--- config.mk ---
export PLATFORM = ihp-sg13g2
export DESIGN_NAME = mem_port_arbiter
export DESIGN_NICKNAME = d
export VERILOG_FILES = /design/src/rtl/mem_port_arbiter.sv
export SDC_FILE = /design/constraint.sdc
export NUM_CORES = 1
export LEC_CHECK = 0
export BUFFER_PORTS_ARGS = -buffer_cell sg13g2_buf_4
export CELL_PAD_IN_SITES_DETAIL_PLACEMENT = 0
export CELL_PAD_IN_SITES_GLOBAL_PLACEMENT = 1
export CORE_ASPECT_RATIO = 0.9
export CORE_MARGIN = 20
export CORE_UTILIZATION = 36
export CTS_CLUSTER_DIAMETER = 30
export DETAILED_ROUTE_END_ITERATION = 10
export PLACE_DENSITY_LB_ADDON = 0.1
export SLEW_MARGIN = 30
export SYNTH_ARGS = -nofsm -noshare
export SYNTH_HDL_FRONTEND = slang
export SYNTH_SLANG_ARGS = --single-unit
--- constraint.sdc ---
create_clock -name clk -period 1.8 [get_ports clk]
set_input_delay 0.18 -clock clk [delete_from_list [all_inputs] [get_ports clk]]
set_output_delay 0.18 -clock clk [all_outputs]
set_load 0.005 [all_outputs]
--- src/rtl/mem_port_arbiter.sv ---
// Round-robin arbiter sharing one single-port memory between instruction fetch and load/store.
// Latches the winning request, waits for mem_ready, and aborts with an error on watchdog expiry.
module mem_port_arbiter #(
  parameter int ADDR_W  = 32,
  parameter int DATA_W  = 32,
  parameter int TIMEOUT = 64
) (
  input  logic                  clk,
  input  logic                  rst_n,
  input  logic                  if_req,
  input  logic [ADDR_W-1:0]     if_addr,
  output logic                  if_gnt,
  output logic                  if_rvalid,
  output logic [DATA_W-1:0]     if_rdata,
  output logic                  if_err,
  input  logic                  ls_req,
  input  logic [ADDR_W-1:0]     ls_addr,
  input  logic [DATA_W/8-1:0]   ls_we,
  input  logic [DATA_W-1:0]     ls_wdata,
  output logic                  ls_gnt,
  output logic                  ls_rvalid,
  output logic [DATA_W-1:0]     ls_rdata,
  output logic                  ls_err,
  output logic                  mem_req,
  output logic [ADDR_W-1:0]     mem_addr,
  output logic [DATA_W/8-1:0]   mem_we,
  output logic [DATA_W-1:0]     mem_wdata,
  input  logic                  mem_ready,
  input  logic [DATA_W-1:0]     mem_rdata
);
  localparam int SW = DATA_W / 8;
  localparam int CW = (TIMEOUT > 0) ? $clog2(TIMEOUT + 1) : 1;

  typedef enum logic [1:0] {IDLE, BUSY_IF, BUSY_LS} state_t;

  state_t        state;
  logic          last_ls;
  logic [CW-1:0] wdog;
  logic          expire;

  // Ties go to whichever side did not win last time; gated by reset so no grant leaks out.
  assign if_gnt = rst_n && (state == IDLE) && if_req && (!ls_req || last_ls);
  assign ls_gnt = rst_n && (state == IDLE) && ls_req && (!if_req || !last_ls);

  // Expires on the cycle the count would reach TIMEOUT; a same-cycle mem_ready takes priority.
  assign expire = (TIMEOUT != 0) && !mem_ready && (wdog == CW'(TIMEOUT - 1));

  always_ff @(posedge clk) begin
    if (!rst_n) begin
      state     <= IDLE;
      last_ls   <= 1'b1;
      wdog      <= '0;
      if_rvalid <= 1'b0;
      if_rdata  <= '0;
      if_err    <= 1'b0;
      ls_rvalid <= 1'b0;
      ls_rdata  <= '0;
      ls_err    <= 1'b0;
      mem_req   <= 1'b0;
      mem_addr  <= '0;
      mem_we    <= '0;
      mem_wdata <= '0;
    end else begin
      if_rvalid <= 1'b0;
      ls_rvalid <= 1'b0;
      if_err    <= 1'b0;
      ls_err    <= 1'b0;
      case (state)
        IDLE: begin
          if (if_gnt) begin
            state     <= BUSY_IF;
            last_ls   <= 1'b0;
            mem_req   <= 1'b1;
            mem_addr  <= if_addr;
            mem_we    <= '0;
            mem_wdata <= '0;
            wdog      <= '0;
          end else if (ls_gnt) begin
            state     <= BUSY_LS;
            last_ls   <= 1'b1;
            mem_req   <= 1'b1;
            mem_addr  <= ls_addr;
            mem_we    <= ls_we;
            mem_wdata <= ls_wdata;
            wdog      <= '0;
          end
        end
        BUSY_IF, BUSY_LS: begin
          if (mem_ready || expire) begin
            state   <= IDLE;
            mem_req <= 1'b0;
            if (state == BUSY_IF) begin
              if_rvalid <= 1'b1;
              if_err    <= !mem_ready;
              if_rdata  <= mem_ready ? mem_rdata : '0;
            end else begin
              ls_rvalid <= 1'b1;
              ls_err    <= !mem_ready;
              ls_rdata  <= (mem_ready && (mem_we == SW'(0))) ? mem_rdata : '0;
            end
          end else if (TIMEOUT != 0) begin
            wdog <= wdog + 1'b1;
          end
        end
        default: state <= IDLE;
      endcase
    end
  end
endmodule

==> reports/qor.tcl <==
set qor(run_status) {finished, violations left}
set qor(violations) {max-fanout violations}
set qor(pins_over_their_fanout_limit) 1
set qor(worst_slew_margin_rel_pct) 86.06
set qor(dpl-instance-area_um2) 16990
set qor(total_switching_power_mw) 1.512
set qor(p_sw_share_pct) 16.38
set qor(fin_nets) 1364
set qor(setup-tns-final_ps) 0
set qor(drcViolationCount) 0
set qor(tritoncts.num_buffers) 49
set qor(rsz0062_at_grt) {no}
set qor(start_util_pct) 36.75
set qor(synth_cells) 665
set qor(routed-wl-metal3_um) 13940
set qor(pwr_density_cell_nw_per_um2) 464.2
set qor(mean_routed_wirelength_per_cell_um) 24.67
set qor(setup.worst_path.end_class) {output port}
set qor(layout.area.seq_um2) 7201
set qor(most_common_library_cell_in_the_layout_ignoring_fill_and_taps) {sg13g2_buf_4}
set qor(clock_tree_skew_after_final_layout_ps) 5.498
set qor(combined_area_of_the_multi_input_logic_cells_um2) 3692
set qor(tritoncts) {built}
set qor(tap-cell-count) 0
set qor(layout-area-overhead-vs-synth_pct) 65.62
set qor(yosysWarnings) 1
set qor(core_area_um2) 32660
set qor(worstPathRequired_ps) 1620
set qor(cts_max_path_buffers) 3
set qor(total_leakage_power_nw) 970.6
set qor(finalMaxSlewViolations) 0
set qor(dr_wl_metal4_um) 149
set qor(grt_overflow_total) 0
set qor(clk_latency_ps) 370
set qor(dr_total_vias) 5964
set qor(critPathLaunch) {state[1]}
set qor(design_area_um2) 19880
set qor(die_y_um) 213.2
set qor(vias_per_std_cell) 4.817
set qor(layout.filler_cells) 1707
set qor(ant_nets) 0
set qor(dp_hpwl_um) 24150
set qor(critical_path.reg2reg.startpoint) {state[1]}
set qor(grt_antenna_before_repair) 0
set qor(grt_start_max_net_pins) 17
set qor(data_arrival_time_of_the_critical_path_ps) 1440
set qor(share_of_cells_above_drive_strength_1_pct) 27.30
set qor(finalWirelength_um) 30540
set qor(router_iterations_before_antenna_repair) 4
set qor(gp_congestion) 0.5863
set qor(power_mw) 9.227
set qor(timing.reg2reg.setup_slack_ps) 230
set qor(grt_usage_pct) 8.189
set qor(comb_power_share_pct) 8.5
set qor(path_class) {register to output port}
set qor(ys_seq_area_share_pct) 60.01
set qor(row_count) 45
set qor(internal_power_mw) 7.714
set qor(final_min_period_over_clock_period_pct) 90.07
set qor(postSynthAreaPerCell_um2) 18.05
set qor(synth_flop_cell) {sg13g2_dfrbpq_1}
set qor(antenna-diode-count) 0
set qor(setup_viol) 0
set qor(crit-reg2reg-capture) {mem_addr[28]}
set qor(worst_path_most_repeated_cell) {sg13g2_buf_2}
set qor(grt_first_pass_wirelength_um) 46110
set qor(crit_path_cell_trace) {nor2_1, and4_2, buf_2, buf_2, buf_4}
set qor(report.final.hold_viol_count) 0
set qor(metal2Wirelength_um) 16450
set qor(clkPwrFrac_pct) 41.3
set qor(port_buffers) 275
set qor(part_of_the_power_in_registers_pct) 50.3
set qor(cp_max_fo) 8
set qor(mapped_cell_area_um2) 12000
set qor(max_freq_mhz) 616.8
set qor(number_of_cells_after_detailed_placement) 1096
set qor(cts_root_buffer) {sg13g2_buf_8}
set qor(hold_path.startpoint) {ls_wdata[11]}
set qor(min_delay_worst_endpoint) {mem_wdata[11]}
set qor(finalNonFillerCells) 1238
set qor(synth_seq_cells) 147
set qor(iteration_0_drc_count_of_the_detailed_router) 176
set qor(finalCriticalPeriod_ps) 1621
set qor(cts.reportedPaths.clkPinSlew_ps) 30
set qor(clkSinkCount) 147
set qor(worst_slew_pin_slew_ps) 349.4
set qor(reg2reg_depth) 7
set qor(cts.htree.levels) 5
set qor(drv_cap) 0
set qor(design.portCount) 276
set qor(holdCritPathClass) {primary input to register}
set qor(irDropWorstVdd_mv) 10.28
set qor(die-area_um2) 49570
set qor(number_of_instances_on_the_worst_hold_path) 3
set qor(critical-path-max-stage-delay_ps) 270
set qor(number_of_post_cts_setup_repair_buffers) 0
set qor(mostFrequentLayoutCells) {276 x sg13g2_buf_4, 147 x sg13g2_dfrbpq_1, 147 x sg13g2_tiehi}
set qor(x_dimension_of_the_die_um) 232.5
set qor(cp-start-kind) {register}
set qor(first_global_vias) 6580
set qor(ys_types) 31
set qor(slowest_stage) {sg13g2_and4_2}
## per-layer routing
layer	up-vias	global-route usage [%]	share of wire, %
Metal1	3286	-	-
Metal2	2646	19.97	54
Metal3	32	13.51	46
Metal4	0	0	0.49
Metal5	-	0	0
## sequential cells by signal, summed over array words and instances (netlist names)
signal,count
state,2
if_err,1
mem_we,4
wdog,7
if_rvalid,1
mem_wdata,32
ls_rvalid,1
mem_req,1
last_ls,1
if_rdata,32
ls_rdata,32
mem_addr,32
ls_err,1
## power by group through the flow
| stage | sequential, mW | combinational, mW | clock [mW] |
|---|---|---|---|
| 2_1_floorplan | 4.66 | 0.287 | 0 |
| 3_3_place_gp | 4.67 | 0.666 | 0 |
| 3_5_place_dp | 4.67 | 0.666 | 0 |
| 4_1_cts | 4.64 | 0.780 | 3.87 |
| 5_1_grt | 4.64 | 0.856 | 4.03 |
| 6_report | 4.64 | 0.782 | 3.81 |
## stage by stage
step	util, %	hold slack (ps)	worst slack, ps
2_1_floorplan	-	259.4	615.7
3_3_place_gp	52.03	282.0	335.5
3_5_place_dp	52.03	285.5	274.0
4_1_cts	60.76	0.3785	47.18
5_1_grt	60.87	0.2653	63.93
6_report	60.87	15.73	178.7
## what timing repair did
item,4_1_cts,5_1_grt
hold buffers,78,2
endpoints found under the hold margin,78,2
endpoints found under the setup margin,1,1
gates resized for setup,1,2
## worst max path at each step
stage | to
floorplan | ls_rdata[10]
global placement | if_rdata[29]
detailed placement | if_rdata[29]
CTS | ls_gnt
global route | ls_gnt
finish | ls_gnt
## area by class of cell
class,instances,area share (%)
sequential,147,36.23
timing repair buffer,416,29.01
multi-input combinational,360,18.57
clock buffer,49,7.567
tie,147,5.367
inverter,106,2.903
clock inverter,13,0.3560
## critical path, delay by kind of cell, from the launching register on
| kind | cells | cell delay [ps] |
|---|---|---|
| buf+inv | 3 | 420 |
| flops | 1 | 220 |
| simple gates | 2 | 430 |
## synth_stat cells (all sizes together) (3+ instances only)
master / instances / share of area (%)
nand3: 5 / 0.38
nand4: 4 / 0.36
and3: 4 / 0.42
o21ai: 72 / 5.4
a221oi: 3 / 0.36
and4: 4 / 0.48
dfrbpq: 147 / 60
and2: 34 / 2.6
a21oi: 38 / 2.9
buf: 51 / 4.4
a22oi: 37 / 3.3
nand2: 40 / 2.4
mux2: 32 / 4.8
a21o: 33 / 3.5
nor2: 40 / 2.4
inv: 106 / 4.8
## cells by family after synthesis
kind of cell           Yosys count  synth area share [%]
flip-flops                     147                 60.01
other                            1               0.06048
multiplexers                    32                 4.838
buffers and inverters          157                 9.192
AND/OR/NAND/NOR                142                 9.978
XOR/XNOR                         3                0.3629
AO/OA/AOI/OAI                  183                 15.56
Power figures use the tool's default switching activity.
